<file path="src/rtl/hw_accel_dma_streamer.sv">
// Purpose: packs 8-bit grayscale pixels into DMA stream words {00,p,p,p}, framed with tlast per transfer and per frame.
// Latency: one cycle from pixel accept to dma_tvalid when the output register is empty or draining.
// Backpressure: 2-entry skid (output + skid register); pix_ready is a flop that drops once the skid register fills.
module hw_accel_dma_streamer #(
    parameter int DATA_WIDTH          = 32,
    parameter int FRAME_WIDTH         = 640,
    parameter int FRAME_HEIGHT        = 480,
    parameter int DMA_TRANSFER_LENGTH = 1920
) (
    input  logic                    clk,
    input  logic                    rst_n,
    input  logic                    start,
    input  logic                    abort,
    input  logic                    pix_valid,
    output logic                    pix_ready,
    input  logic [7:0]              pix_data,
    input  logic                    pix_sof,
    output logic                    dma_tvalid,
    input  logic                    dma_tready,
    output logic [DATA_WIDTH-1:0]   dma_tdata,
    output logic [DATA_WIDTH/8-1:0] dma_tkeep,
    output logic                    dma_tlast,
    output logic                    busy,
    output logic                    frame_done,
    output logic                    sof_err
);
    localparam int TOTAL = FRAME_WIDTH * FRAME_HEIGHT;
    localparam int PCW   = $clog2(TOTAL + 1);
    localparam int WCW   = (DMA_TRANSFER_LENGTH > 1) ? $clog2(DMA_TRANSFER_LENGTH) : 1;
    localparam int KW    = DATA_WIDTH / 8;

    typedef enum logic [1:0] {IDLE, ARMED, STREAM, DRAIN} state_t;

    typedef struct packed {
        logic [7:0] pix;
        logic       last;
        logic       eof;
    } ent_t;

    state_t         state, state_nxt;
    ent_t           out_q, out_n, skid_q, skid_n, new_ent;
    logic           out_vld, out_vld_n, skid_vld, skid_vld_n;
    logic           pix_ready_n;
    logic [PCW-1:0] pix_cnt;
    logic [WCW-1:0] word_cnt;
    logic           push, pop, last_pix;

    // Pixels without sof in ARMED are accepted but never pushed.
    assign push     = pix_valid && pix_ready &&
                      ((state == STREAM) || ((state == ARMED) && pix_sof));
    assign pop      = out_vld && dma_tready;
    assign last_pix = (pix_cnt == PCW'(TOTAL - 1));

    always_comb begin
        new_ent      = '0;
        new_ent.pix  = pix_data;
        new_ent.eof  = last_pix;
        new_ent.last = last_pix || (word_cnt == WCW'(DMA_TRANSFER_LENGTH - 1));
    end

    always_comb begin
        state_nxt = state;
        case (state)
            IDLE:    if (start) state_nxt = ARMED;
            ARMED:   if (push) state_nxt = last_pix ? DRAIN : STREAM;
            STREAM:  if (push && last_pix) state_nxt = DRAIN;
            DRAIN:   if (pop && out_q.eof) state_nxt = IDLE;
            default: state_nxt = IDLE;
        endcase
        if (abort) state_nxt = IDLE;
    end

    always_comb begin
        out_vld_n  = out_vld;
        out_n      = out_q;
        skid_vld_n = skid_vld;
        skid_n     = skid_q;
        if (!out_vld || pop) begin
            if (skid_vld) begin
                out_vld_n  = 1'b1;
                out_n      = skid_q;
                skid_vld_n = push;
                if (push) skid_n = new_ent;
            end else begin
                out_vld_n = push;
                if (push) out_n = new_ent;
            end
        end else if (push) begin
            skid_vld_n = 1'b1;
            skid_n     = new_ent;
        end
        if (abort) begin
            out_vld_n  = 1'b0;
            skid_vld_n = 1'b0;
            out_n      = '0;
            skid_n     = '0;
        end
        pix_ready_n = ((state_nxt == ARMED) || (state_nxt == STREAM)) && !skid_vld_n;
    end

    always_ff @(posedge clk or negedge rst_n) begin
        if (!rst_n) begin
            state      <= IDLE;
            out_q      <= '0;
            skid_q     <= '0;
            out_vld    <= 1'b0;
            skid_vld   <= 1'b0;
            pix_ready  <= 1'b0;
            pix_cnt    <= '0;
            word_cnt   <= '0;
            frame_done <= 1'b0;
            sof_err    <= 1'b0;
        end else begin
            state      <= state_nxt;
            out_q      <= out_n;
            skid_q     <= skid_n;
            out_vld    <= out_vld_n;
            skid_vld   <= skid_vld_n;
            pix_ready  <= pix_ready_n;
            frame_done <= (state == DRAIN) && pop && out_q.eof && !abort;
            if ((state == STREAM) && push && pix_sof) sof_err <= 1'b1;
            if (abort || ((state == IDLE) && start)) begin
                pix_cnt  <= '0;
                word_cnt <= '0;
            end else if (push) begin
                pix_cnt  <= pix_cnt + 1'b1;
                word_cnt <= new_ent.last ? '0 : word_cnt + 1'b1;
            end
        end
    end

    assign dma_tvalid = out_vld;
    assign dma_tdata  = DATA_WIDTH'({8'h00, out_q.pix, out_q.pix, out_q.pix});
    assign dma_tkeep  = {KW{out_vld}};
    assign dma_tlast  = out_vld && out_q.last;
    assign busy       = (state != IDLE);

endmodule

</file>
<file path="config.mk">
export PLATFORM = asap7
export DESIGN_NAME = hw_accel_dma_streamer
export DESIGN_NICKNAME = d
export VERILOG_FILES = /design/src/rtl/hw_accel_dma_streamer.sv
export SDC_FILE = /design/constraint.sdc
export NUM_CORES = 1
export LEC_CHECK = 0
export BUFFER_PORTS_ARGS = -buffer_cell BUFx2_ASAP7_75t_R
export CAP_MARGIN = 20
export CELL_PAD_IN_SITES_DETAIL_PLACEMENT = 1
export CELL_PAD_IN_SITES_GLOBAL_PLACEMENT = 1
export CORE_MARGIN = 1
export CORE_UTILIZATION = 46
export CORNER = TC
export DETAILED_ROUTE_END_ITERATION = 8
export PLACE_DENSITY_LB_ADDON = 0.15
export SLEW_MARGIN = 0
export SYNTH_ARGS = -nofsm -noshare
export SYNTH_HDL_FRONTEND = slang
export SYNTH_SLANG_ARGS = --single-unit
</file>
<file path="constraint.sdc">
# times in ps, capacitances in fF
create_clock -name clk -period 410 [get_ports clk]
set_input_delay 61.5 -clock clk [delete_from_list [all_inputs] [get_ports clk]]
set_output_delay 61.5 -clock clk [all_outputs]
set_load 1 [all_outputs]
</file>
<file path="asap7_excerpts/config.mk">
# Some lines of asap7/config.mk
# The design's config.mk overrides what is set with ?=.
export DONT_USE_CELLS          = *x1p*_ASAP7* *xp*_ASAP7*
export DONT_USE_CELLS          += SDF* ICG*
export PLACE_DENSITY ?= 0.60
export MIN_ROUTING_LAYER       ?= M2
export MIN_CLK_ROUTING_LAYER   ?= M4
export MAX_ROUTING_LAYER       ?= M7
</file>
<file path="asap7_excerpts/tech.lef">
# Some lines of asap7/lef/asap7_tech_1x_201209.lef
LAYER M2
  TYPE ROUTING ;
  DIRECTION HORIZONTAL ;
  WIDTH 0.018 ;
  PITCH 0.045 0.036 ;
END M2
LAYER M3
  TYPE ROUTING ;
  DIRECTION VERTICAL ;
  PITCH 0.036 ;
  WIDTH 0.018 ;
END M3
LAYER M4
  TYPE ROUTING ;
  DIRECTION HORIZONTAL ;
  PITCH 0.048 ;
  WIDTH 0.024 ;
END M4
LAYER M5
  TYPE ROUTING ;
  DIRECTION VERTICAL ;
  PITCH 0.048 ;
  WIDTH 0.024 ;
END M5
LAYER M6
  TYPE ROUTING ;
  DIRECTION HORIZONTAL ;
  PITCH 0.064 ;
  WIDTH 0.032 ;
END M6
LAYER M7
  TYPE ROUTING ;
  DIRECTION VERTICAL ;
  PITCH 0.064 ;
  WIDTH 0.032 ;
  TYPE ROUTING ;
  DIRECTION VERTICAL ;
END M7
# Some lines of asap7/lef/asap7sc7p5t_28_R_1x_220121a.lef
SITE asap7sc7p5t
  CLASS CORE ;
  SIZE 0.054 BY 0.270 ;
END asap7sc7p5t
</file>
<file path="asap7_excerpts/setRC.tcl">
# Some lines of asap7/setRC.tcl
# kohm/um and fF/um, for estimates until the routed wires are extracted.
set_layer_rc -layer M2 -resistance 4.62311E-02 -capacitance 1.84542E-01
set_layer_rc -layer M3 -resistance 3.63251E-02 -capacitance 1.53955E-01
set_layer_rc -layer M4 -resistance 2.03083E-02 -capacitance 1.89434E-01
set_layer_rc -layer M5 -resistance 1.93005E-02 -capacitance 1.71593E-01
set_layer_rc -layer M6 -resistance 1.18619E-02 -capacitance 1.76146E-01
set_layer_rc -layer M7 -resistance 1.25311E-02 -capacitance 1.47030E-01
set_wire_rc -signal -resistance 3.23151E-02 -capacitance 1.73323E-01
set_wire_rc -clock -resistance 5.13971E-02 -capacitance 1.44549E-01
</file>
<file path="asap7_excerpts/cells.lib">
/* An excerpt, not the whole library; the values are those that the flow read. It holds, for a
   selection of cell families, the type with the most total area after synthesis (run 1). It also
   covers part of the worst setup path after layout (run 1). Some of that path's arcs have their
   delay table, with only the index points near the path's slews and loads. Where several tables fit
   an arc's edges, the slowest sets its delay; tables that set no delay on this path are left out.
   Units and nominal conditions, the same in each file, are given once. Other cells, attributes and
   tables are omitted. */
/* asap7/lib/NLDM/asap7sc7p5t_AO_RVT_TT_nldm_211120.lib.gz */
library (asap7sc7p5t_AO_RVT_TT_nldm_211120) {
  delay_model : table_lookup;
  capacitive_load_unit (1,ff);
  leakage_power_unit : "1pW";
  time_unit : "1ps";
  voltage_unit : "1V";
  nom_temperature : 25;
  nom_voltage : 0.7;
  operating_conditions (PVT_0P7V_25C) {
    process : 1;
    temperature : 25;
    voltage : 0.7;
  }
  cell (AO22x1_ASAP7_75t_R) {
    area : 0.13122;
    leakage_power () {
      value : 109.675;
    }
    pin (Y) {
      direction : output;
      function : "(A1 * A2) + (B1 * B2)";
      max_capacitance : 46.08;
    }
    pin (A1) {
      direction : input;
      capacitance : 0.373286;
      rise_capacitance : 0.373286;
      fall_capacitance : 0.372736;
    }
    pin (A2) {
      direction : input;
      capacitance : 0.408576;
      rise_capacitance : 0.404259;
      fall_capacitance : 0.408576;
    }
    pin (B1) {
      direction : input;
      capacitance : 0.396932;
      rise_capacitance : 0.396932;
      fall_capacitance : 0.391589;
    }
    pin (B2) {
      direction : input;
      capacitance : 0.423442;
      rise_capacitance : 0.423442;
      fall_capacitance : 0.423239;
    }
  }
}
/* asap7/lib/NLDM/asap7sc7p5t_INVBUF_RVT_TT_nldm_220122.lib.gz */
library (asap7sc7p5t_INVBUF_RVT_TT_nldm_211120) {
  cell (BUFx2_ASAP7_75t_R) {
    area : 0.0729;
    leakage_power () {
      value : 136.426;
    }
    pin (Y) {
      direction : output;
      function : "A";
      max_capacitance : 92.16;
    }
    pin (A) {
      direction : input;
      capacitance : 0.534279;
      rise_capacitance : 0.534279;
      fall_capacitance : 0.53423;
    }
  }
  cell (INVx1_ASAP7_75t_R) {
    area : 0.04374;
    leakage_power () {
      value : 51.1588;
    }
    pin (Y) {
      direction : output;
      function : "!A";
      max_capacitance : 46.08;
    }
    pin (A) {
      direction : input;
      capacitance : 0.619928;
      rise_capacitance : 0.619928;
      fall_capacitance : 0.619647;
    }
  }
}
/* asap7/lib/NLDM/asap7sc7p5t_OA_RVT_TT_nldm_211120.lib.gz */
library (asap7sc7p5t_OA_RVT_TT_nldm_211120) {
  lu_table_template (delay_template_7x7_x1) {
    variable_1 : input_net_transition;
    variable_2 : total_output_net_capacitance;
  }
  cell (OA211x2_ASAP7_75t_R) {
    area : 0.11664;
    pin (Y) {
      direction : output;
      function : "(A1 * B * C) + (A2 * B * C)";
      max_capacitance : 92.16;
      timing () {
        related_pin : "C";
        timing_sense : positive_unate;
        timing_type : combinational;
        when : "(A1 * A2 * B)";
        cell_fall (delay_template_7x7_x1) {
          index_1 ("20, 40");
          index_2 ("1.44, 2.88, 5.76");
          values ( \
            "42.104, 46.1781, 52.5883", \
            "49.774, 53.8421, 60.2916" \
          );
        }
      }
    }
    pin (A1) {
      direction : input;
      capacitance : 0.488092;
      rise_capacitance : 0.483123;
      fall_capacitance : 0.488092;
    }
    pin (A2) {
      direction : input;
      capacitance : 0.516908;
      rise_capacitance : 0.516651;
      fall_capacitance : 0.516908;
    }
    pin (B) {
      direction : input;
      capacitance : 0.393812;
      rise_capacitance : 0.393812;
      fall_capacitance : 0.387549;
    }
    pin (C) {
      direction : input;
      capacitance : 0.404454;
      rise_capacitance : 0.404454;
      fall_capacitance : 0.395856;
    }
  }
  cell (OA21x2_ASAP7_75t_R) {
    area : 0.10206;
    pin (Y) {
      direction : output;
      function : "(A1 * B) + (A2 * B)";
      max_capacitance : 92.16;
      timing () {
        related_pin : "A2";
        timing_sense : positive_unate;
        timing_type : combinational;
        cell_fall (delay_template_7x7_x1) {
          index_1 ("10, 20, 40");
          index_2 ("2.88, 5.76, 11.52");
          values ( \
            "28.5773, 34.3032, 44.415", \
            "31.7266, 37.4671, 47.5623", \
            "37.7652, 43.53, 53.5663" \
          );
        }
      }
      timing () {
        related_pin : "B";
        timing_sense : positive_unate;
        timing_type : combinational;
        when : "(A1 * !A2)";
        cell_fall (delay_template_7x7_x1) {
          index_1 ("20, 40");
          index_2 ("2.88, 5.76");
          values ( \
            "25.2924, 30.4652", \
            "31.4929, 36.7573" \
          );
        }
      }
    }
    pin (A1) {
      direction : input;
      capacitance : 0.554684;
      rise_capacitance : 0.547145;
      fall_capacitance : 0.554684;
    }
    pin (A2) {
      direction : input;
      capacitance : 0.584891;
      rise_capacitance : 0.583924;
      fall_capacitance : 0.584891;
    }
    pin (B) {
      direction : input;
      capacitance : 0.572654;
      rise_capacitance : 0.572654;
      fall_capacitance : 0.565111;
    }
  }
}
/* asap7/lib/NLDM/asap7sc7p5t_SEQ_RVT_TT_nldm_220123.lib */
library (asap7sc7p5t_SEQ_RVT_TT_nldm_220123) {
  lu_table_template (delay_template_7x7) {
    variable_1 : input_net_transition;
    variable_2 : total_output_net_capacitance;
  }
  cell (DFFASRHQNx1_ASAP7_75t_R) {
    area : 0.37908;
    leakage_power () {
      value : 288.555;
    }
    pin (QN) {
      direction : output;
      function : "IQN";
      max_capacitance : 46.08;
      timing () {
        related_pin : "CLK";
        timing_sense : non_unate;
        timing_type : rising_edge;
        cell_fall (delay_template_7x7) {
          index_1 ("20, 40, 80");
          index_2 ("1.44, 2.88, 5.76, 11.52");
          values ( \
            "63.2169, 72.3062, 85.7377, 107.359", \
            "68.8819, 77.9739, 91.4094, 113.046", \
            "77.1001, 86.1947, 99.6339, 121.274" \
          );
        }
      }
    }
    pin (CLK) {
      direction : input;
      capacitance : 0.462899;
      rise_capacitance : 0.462899;
      fall_capacitance : 0.461096;
    }
    pin (D) {
      direction : input;
      capacitance : 0.561679;
      rise_capacitance : 0.561679;
      fall_capacitance : 0.558755;
    }
    pin (RESETN) {
      direction : input;
      capacitance : 0.73979;
      rise_capacitance : 0.73979;
      fall_capacitance : 0.737324;
    }
    pin (SETN) {
      direction : input;
      capacitance : 1.07945;
      rise_capacitance : 1.07724;
      fall_capacitance : 1.07945;
    }
    ff (IQN,IQNN) {
      clear : "!SETN";
      clocked_on : "CLK";
      next_state : "!D";
      preset : "!RESETN";
    }
  }
}
/* asap7/lib/NLDM/asap7sc7p5t_SIMPLE_RVT_TT_nldm_211120.lib.gz */
library (asap7sc7p5t_SIMPLE_RVT_TT_nldm_211120) {
  lu_table_template (delay_template_7x7_x1) {
    variable_1 : input_net_transition;
    variable_2 : total_output_net_capacitance;
  }
  cell (AND2x2_ASAP7_75t_R) {
    area : 0.08748;
    leakage_power () {
      value : 149.786;
    }
    pin (Y) {
      direction : output;
      function : "(A * B)";
      max_capacitance : 92.16;
    }
    pin (A) {
      direction : input;
      capacitance : 0.483326;
      rise_capacitance : 0.483326;
      fall_capacitance : 0.470103;
    }
    pin (B) {
      direction : input;
      capacitance : 0.526322;
      rise_capacitance : 0.526025;
      fall_capacitance : 0.526322;
    }
  }
  cell (OR3x1_ASAP7_75t_R) {
    area : 0.08748;
    pin (Y) {
      direction : output;
      function : "(A) + (B) + (C)";
      max_capacitance : 46.08;
      timing () {
        related_pin : "A";
        timing_sense : positive_unate;
        timing_type : combinational;
        cell_fall (delay_template_7x7_x1) {
          index_1 ("20, 40, 80");
          index_2 ("2.88, 5.76");
          values ( \
            "39.1567, 49.4658", \
            "44.7739, 55.0552", \
            "53.1983, 63.8639" \
          );
        }
      }
    }
    pin (A) {
      direction : input;
      capacitance : 0.591509;
      rise_capacitance : 0.591509;
      fall_capacitance : 0.589412;
    }
    pin (B) {
      direction : input;
      capacitance : 0.553062;
      rise_capacitance : 0.541743;
      fall_capacitance : 0.553062;
    }
    pin (C) {
      direction : input;
      capacitance : 0.553348;
      rise_capacitance : 0.540973;
      fall_capacitance : 0.553348;
    }
  }
  cell (OR4x1_ASAP7_75t_R) {
    area : 0.10206;
    pin (Y) {
      direction : output;
      function : "(A) + (B) + (C) + (D)";
      max_capacitance : 46.08;
      timing () {
        related_pin : "C";
        timing_sense : positive_unate;
        timing_type : combinational;
        cell_fall (delay_template_7x7_x1) {
          index_1 ("10, 20, 40");
          index_2 ("1.44, 2.88, 5.76");
          values ( \
            "41.0928, 47.6996, 58.7343", \
            "43.1296, 49.7185, 60.7637", \
            "46.9748, 53.553, 64.5761" \
          );
        }
      }
    }
    pin (A) {
      direction : input;
      capacitance : 0.596175;
      rise_capacitance : 0.596175;
      fall_capacitance : 0.592498;
    }
    pin (B) {
      direction : input;
      capacitance : 0.551855;
      rise_capacitance : 0.541074;
      fall_capacitance : 0.551855;
    }
    pin (C) {
      direction : input;
      capacitance : 0.547777;
      rise_capacitance : 0.537029;
      fall_capacitance : 0.547777;
    }
    pin (D) {
      direction : input;
      capacitance : 0.567232;
      rise_capacitance : 0.554792;
      fall_capacitance : 0.567232;
    }
  }
}
</file>
# The excerpt's cells in the synthesized netlist (run 1)
[synth_cells_by_type] lib_cell="DFFASRHQNx1" n=57 area_um2=21.608
[synth_cells_by_type] lib_cell="BUFx2" n=49 area_um2=3.572
[synth_cells_by_type] lib_cell="AO22x1" n=18 area_um2=2.362
[synth_cells_by_type] lib_cell="AND2x2" n=24 area_um2=2.100
[synth_cells_by_type] lib_cell="INVx1" n=40 area_um2=1.750
[synth_cells_by_type] lib_cell="OR4x1" n=13 area_um2=1.327
[synth_cells_by_type] lib_cell="OR3x1" n=12 area_um2=1.050
[synth_cells_by_type] lib_cell="OA21x2" n=7 area_um2=0.714
[synth_cells_by_type] lib_cell="OA211x2" n=4 area_um2=0.467
[synth_cells_by_type] lib_cell="other types (17)" n=107 area_um2=11.052
[synth_cells_by_type] lib_cell="all cells" n=331 area_um2=46.000

# Worst setup path after layout (run 1), arc by arc
# Extracted parasitics: loads include the wires, and delays are computed at the effective capacitance, not at the whole load.
[layout_launch] kind="register to register" launch_clock_arrival_ps=61.4
[layout_arcs] lib_cell="DFFASRHQNx1" arc="CLK->QN" edge_in_out="rise->fall" input_wire_delay_ps=0.0 in_slew_ps=29.8 output_load_fF=3.44 arc_delay_ps=77.5
[layout_arcs] lib_cell="OR3x1" arc="A->Y" edge_in_out="fall->fall" input_wire_delay_ps=0.3 in_slew_ps=42.8 output_load_fF=3.11 arc_delay_ps=46.0
[layout_arcs] lib_cell="OR4x1" arc="C->Y" edge_in_out="fall->fall" input_wire_delay_ps=0.3 in_slew_ps=29.0 output_load_fF=4.06 arc_delay_ps=55.8
[layout_arcs] lib_cell="OR4x1" arc="C->Y" edge_in_out="fall->fall" input_wire_delay_ps=0.3 in_slew_ps=38.5 output_load_fF=3.97 arc_delay_ps=57.2
[layout_arcs] lib_cell="OA21x2" arc="B->Y" edge_in_out="fall->fall" input_wire_delay_ps=0.2 in_slew_ps=37.9 output_load_fF=3.36 arc_delay_ps=31.6
[layout_arcs] lib_cell="OA21x2" arc="A2->Y" edge_in_out="fall->fall" input_wire_delay_ps=0.3 in_slew_ps=18.2 output_load_fF=6.53 arc_delay_ps=37.8
[layout_arcs] lib_cell="OA211x2" arc="C->Y" edge_in_out="fall->fall" input_wire_delay_ps=0.3 in_slew_ps=30.9 output_load_fF=0.71 arc_delay_ps=44.2
[layout_capture] arrival_ps=413.3 required_ps=468.8 setup_slack_ps=55.5

==> impl_metrics.toml, run 1 <==
[grt]
grt_pass1_vias = 2986
use_m3 = 0.1511
grt_pass1_wl_um = 1443
grtUsageTotal = 0.07615
grt_max_degree = 58
m2_usage = 0.1731
overflow = 0
grt_use_m4 = 0.02444
busiest_layer = "M2"

[sta]
setup_viol = 0
fin_skew_ps = 5.552
fin_crit_sh = 0.8647
tns_ps = 0
rsz0062_at_grt = "false"
tightest_slew_ps = 258.0
max_slew_margin = 0.1937
finalMaxSlewViolations = 0
hold_viol_final = 0
fin_crit_ps = 354.5
clock.fmax_mhz = 2821

[die]
initial_utilization = 0.4763
io_pins = 57
dieArea_um2 = 144.0
core_um2 = 96.58
die_h_um = 12.00
die_w_um = 12.00
rows = 36

[route]
post-route-drc-count = 0
routed_wl_um = 867
drt-pass1-iter-count = 3
vias = 3048
avgViaCountPerCell = 6.298
ant_nets = 0
wl_per_cell_um = 1.791
drtIter0Drc = 93

[layout]
final_util = 0.5441
synthToLayoutAreaGrowth_pct = 14.23
final_nets = 422
antennaDiodeCount = 0
final_layout_size_suffix_gt1_frac = 0.2888
finalNonFillerCells = 484
mostFrequentLayoutCells = "BUFx2, DFFASRHQNx1, TIEHIx1"
nFillCells = 690
final_common_cell = "BUFx2"

[placement]
dpl.hpwl_um = 614.9
dp_cells = 468
io_buffers = 48
routabilityCongestion = 0.5191

[setup_path]
arrival_ps = 413
cp_max_fo = 10
critPathCaptureType = "flop"
critPathKind = "reg2reg"
cp.required_ps = 469
worstSetupStartpointType = "flop"

[clock_tree]
htreeDepth = 3
clock-sinks = 57
cts_buffers = 9
cts_tree = "built"
clockBufferDepth = 2
ctsHoldBuffers = 0
clk_latency_ps = 63
cts_setup_buffers = 0
path_clk_slew_ps = 33
clock-root-buffer = "BUFx2"
cts_resized = 0

[yosys]
yosysWarnings = 1
syn-instance-count = 331
avgSynthCellArea_um2 = 0.1390
ys_top_cells_by_area = "DFFASRHQNx1, BUFx2, AO22x1, AND2x2, AND3x1"
yosys.area.top_type = "DFFASRHQNx1"
yosys_register_bits = 57
syn_area_um2 = 46.00
yosysUniqueCellTypes = 26
synth_top_cell_area_share = 0.4697
ys_seq_area_frac = 0.4697

[flow_run]
maxCapViolCount = 0

[pwr]
p_leak_nw = 35.89
p_total_mw = 0.2404
peakVddDrop_mv = 1.448
p_per_area_nw_per_um2 = 4575

[outcome]
status = "finished, final reports clean"

[worst_hold_path]
min_path_type = "in2reg"
-- cell type report --
cell class	count	area, um^2	area share
Clock buffer	13	1.312	0.02497
Clock inverter	3	0.2479	0.004717
Inverter	40	1.750	0.03330
Multi-Input combinational cell	182	18.84	0.3585
Sequential cell	57	21.61	0.4112
Tap cell	72	2.100	0.03996
Tie cell	65	2.843	0.05411
Timing Repair Buffer	52	3.849	0.07325
-- state kept, by name (all words and copies together) (netlist names), 2 cells and up --
signal     cells
word_cnt      11
skid_q        10
pix_cnt       19
state          2
dma_tdata      8
out_q          2
-- kinds of logic (layout without fill, tap and decap cells) --
logic type               Yosys count  in the layout  synth area share
buffers and inverters             90            108            0.1189
AND/OR/NAND/NOR                  107            107            0.2146
other                              2             65          0.001902
AO/OA/AOI/OAI                     63             63            0.1537
adder cells (fa/ha/maj)            1              1          0.002853
flip-flops                        57             57            0.4697
XOR/XNOR                          11             11           0.03835
-- metrics by stage --
step           worst slack, ps  hold WS (ps)  area [um^2]
2_1_floorplan            77.59         40.34        48.76
3_3_place_gp             68.45         67.54        50.99
3_5_place_dp             59.75         68.20        50.99
4_1_cts                  53.92         14.41        52.55
5_1_grt                  42.68         8.837        52.55
6_report                 55.45         14.74        52.55
-- worst paths after layout --
| path | cells past startpoint | slack, ps | to | startpoint |
|---|---|---|---|---|
| min | 2 | 15 | skid_q[3] | pix_data[1] |
| max reg2reg | 6 | 55 | word_cnt[3] | pix_cnt[5] |
| max in group asynchronous | 1 | 310 | word_cnt[1] | rst_n |
| max | 6 | 55 | word_cnt[3] | pix_cnt[5] |
| min in group asynchronous | 1 | 45 | pix_cnt[16] | rst_n |
| min reg2reg | 2 | 67 | skid_q[7] | skid_q[7] |
-- cell usage after synthesis --
master	number
AO22x1	18
MAJx2	1
AO32x1	3
TIEHIx1	1
XOR2x2	8
AND3x1	22
AO21x1	17
NAND2x1	16
BUFx2	49
NOR2x1	8
XNOR2x2	3
BUFx6f	1
INVx1	40
OR5x1	6
OAI21x1	8
DFFASRHQNx1	57
AOI21x1	5
AOI211x1	1
OR2x2	4
OA21x2	7
OR4x1	13
NOR3x1	2
TIELOx1	1
AND2x2	24
OA211x2	4
OR3x1	12
-- critical path, cell delays in order, from the launching register on --
cell and delay [ps]:
DFFASRHQNx1 78, OR3x1 46, OR4x1 56, OR4x1 57
OA21x2 32, OA21x2 38, OA211x2 44
-- power by group --
part | total (mW) | switching (mW) | internal (mW) | leakage, nW
combinational | 0.0288 | 0.0188 | 0.0100 | 26.0
clock | 0.120 | 0.0639 | 0.0559 | 1.82
sequential | 0.0917 | 0.00106 | 0.0907 | 8.03
-- per-layer routing --
layer  wire, um  share of wire  up-vias
M5           28          0.032        0
M4           60          0.069       34
M3          428           0.49      147
M6            0              0        0
M2          350           0.40     1703
M7            0              0        -
M1            -              -     1164
No activity file was read; power rests on OpenSTA's default activity.
==> run 2, diff against run 1 <==
--- a/config.mk
+++ b/config.mk
@@ -14,6 +14,7 @@
 export CORNER = TC
 export DETAILED_ROUTE_END_ITERATION = 8
 export PLACE_DENSITY_LB_ADDON = 0.15
+export REMOVE_ABC_BUFFERS = 1
 export SLEW_MARGIN = 0
 export SYNTH_ARGS = -nofsm -noshare
 export SYNTH_HDL_FRONTEND = slang
==> impl_metrics.toml, run 2 (synthesized netlist as in run 1, its figures left out) <==
[outcome]
status = "finished, final reports clean"

[layout]
final_layout_size_suffix_gt1_frac = 0.2871
nFillCells = 705
synthToLayoutAreaGrowth_pct = 14.10
finalNonFillerCells = 483
regMostFlops = "pix_cnt"
largest_reg_flops = 19
antennaDiodeCount = 0
top_regs = "pix_cnt: 19 flops, word_cnt: 11 flops, skid_q: 10 flops"
multiInputGateArea_um2 = 18.84
final_nets = 421
mostFrequentLayoutCells = "BUFx2, DFFASRHQNx1, TIEHIx1"
final_common_cell = "BUFx2"
fin_area_um2 = 52.49
final_util = 0.5435
regArea_um2 = 21.61

[clock_tree]
cts_tree = "built"
cts_setup_buffers = 0
clockBufferDepth = 2
htreeDepth = 3
clock-sinks = 57
path_clk_slew_ps = 29
cts_resized = 0
clk_latency_ps = 62
ctsHoldBuffers = 0
cts_buffers = 9
clock-root-buffer = "BUFx2"

[route]
wl_per_cell_um = 1.795
routed_wl_um = 867
drtIter0Drc = 63
vias = 3111
avgViaCountPerCell = 6.441
drt-pass1-iter-count = 2
ant_nets = 0
post-route-drc-count = 0

[grt]
grt_use_m4 = 0.02118
grtUsageTotal = 0.07487
busiest_layer = "M2"
overflow = 0
grt_max_degree = 58
m2_usage = 0.1611
use_m3 = 0.1528
grt_pass1_vias = 2890
grt_pass1_wl_um = 1411

[worst_hold_path]
hp-start = "pix_data[7]"
min_path_type = "in2reg"
hold_depth = 2
min_to = "skid_q[9]"

[placement]
routabilityCongestion = 0.5183
dpl.hpwl_um = 622.6
io_buffers = 48
place_ws_ps = 57.91
dp_cells = 467
dpl_cell_area_um2 = 50.96

[sta]
fin_crit_ps = 361.3
tns_ps = 0
hold_viol_final = 0
worst_slack_ps = 48.73
fin_crit_sh = 0.8811
setup_viol = 0
max_slew_margin = 0.1826
rsz0062_at_grt = "false"
tightest_slew_ps = 261.6
clock.fmax_mhz = 2768
fin_skew_ps = 5.892
finalMaxSlewViolations = 0
holdWs_ps = 18.04

[die]
die_w_um = 12.00
dieArea_um2 = 144.0
rows = 36
initial_utilization = 0.4763
core_um2 = 96.58
io_pins = 57
die_h_um = 12.00

[setup_path]
critPathKind = "reg2reg"
startpoint = "pix_cnt[5]"
r2r_slack_ps = 49
critPathCaptureType = "flop"
arrival_ps = 417
cp_max_fo = 10
cp.required_ps = 465
rr_endpoint = "word_cnt[3]"
worstSetupStartpointType = "flop"
worstReg2RegStart = "pix_cnt[5]"
reg2reg_depth = 6

[pwr]
p_leak_nw = 35.82
p_total_mw = 0.2379
p_per_area_nw_per_um2 = 4533
peakVddDrop_mv = 1.238

[flow_run]
maxCapViolCount = 0
==> run 2: cell count changes in the layout (fill, tap and decap cells not counted), sizes merged <==
cell,delta
BUF,+1
INV,-2
==> run 2: worst max-delay path, stage by stage, from the launching register on <==
cell and delay [ps]:
DFFASRHQNx1 77, OR3x1 46, OR4x1 55, OR4x1 59
OA21x2 33, OA21x2 39, OA211x2 45
==> run 2: routing by layer <==
metal  wire [um]  share of wire
M5            35          0.040
M2           338           0.39
M4            60          0.069
M6             0              0
M3           431           0.50
M7             0              0
==> run 2: layout make-up <==
| cell class | instances | share of cell area |
|---|---|---|
| clock buffers | 15 | 0.02778 |
| flip-flops and latches | 57 | 0.4117 |
| tie cells | 65 | 0.05417 |
| well taps | 72 | 0.04000 |
| repair buffers | 51 | 0.07278 |
| clock inverters | 1 | 0.001389 |
| inverters | 40 | 0.03333 |
| multi-input cells | 182 | 0.3589 |
==> run 2: how the worst max path moves through the flow <==
| stage | to | cells past startpoint |
|---|---|---|
| after floorplan | pix_cnt[12] | 6 |
| after global placement | word_cnt[3] | 6 |
| after detailed placement | word_cnt[3] | 6 |
| after CTS | word_cnt[3] | 6 |
| after global routing | word_cnt[3] | 6 |
| final | word_cnt[3] | 6 |
==> run 2: power breakdown <==
group	internal [mW]	leakage [nW]	switching [mW]	total [mW]
sequential	0.0907	8.03	0.00106	0.0918
clock	0.0583	1.75	0.0590	0.117
combinational	0.0101	26.0	0.0188	0.0289
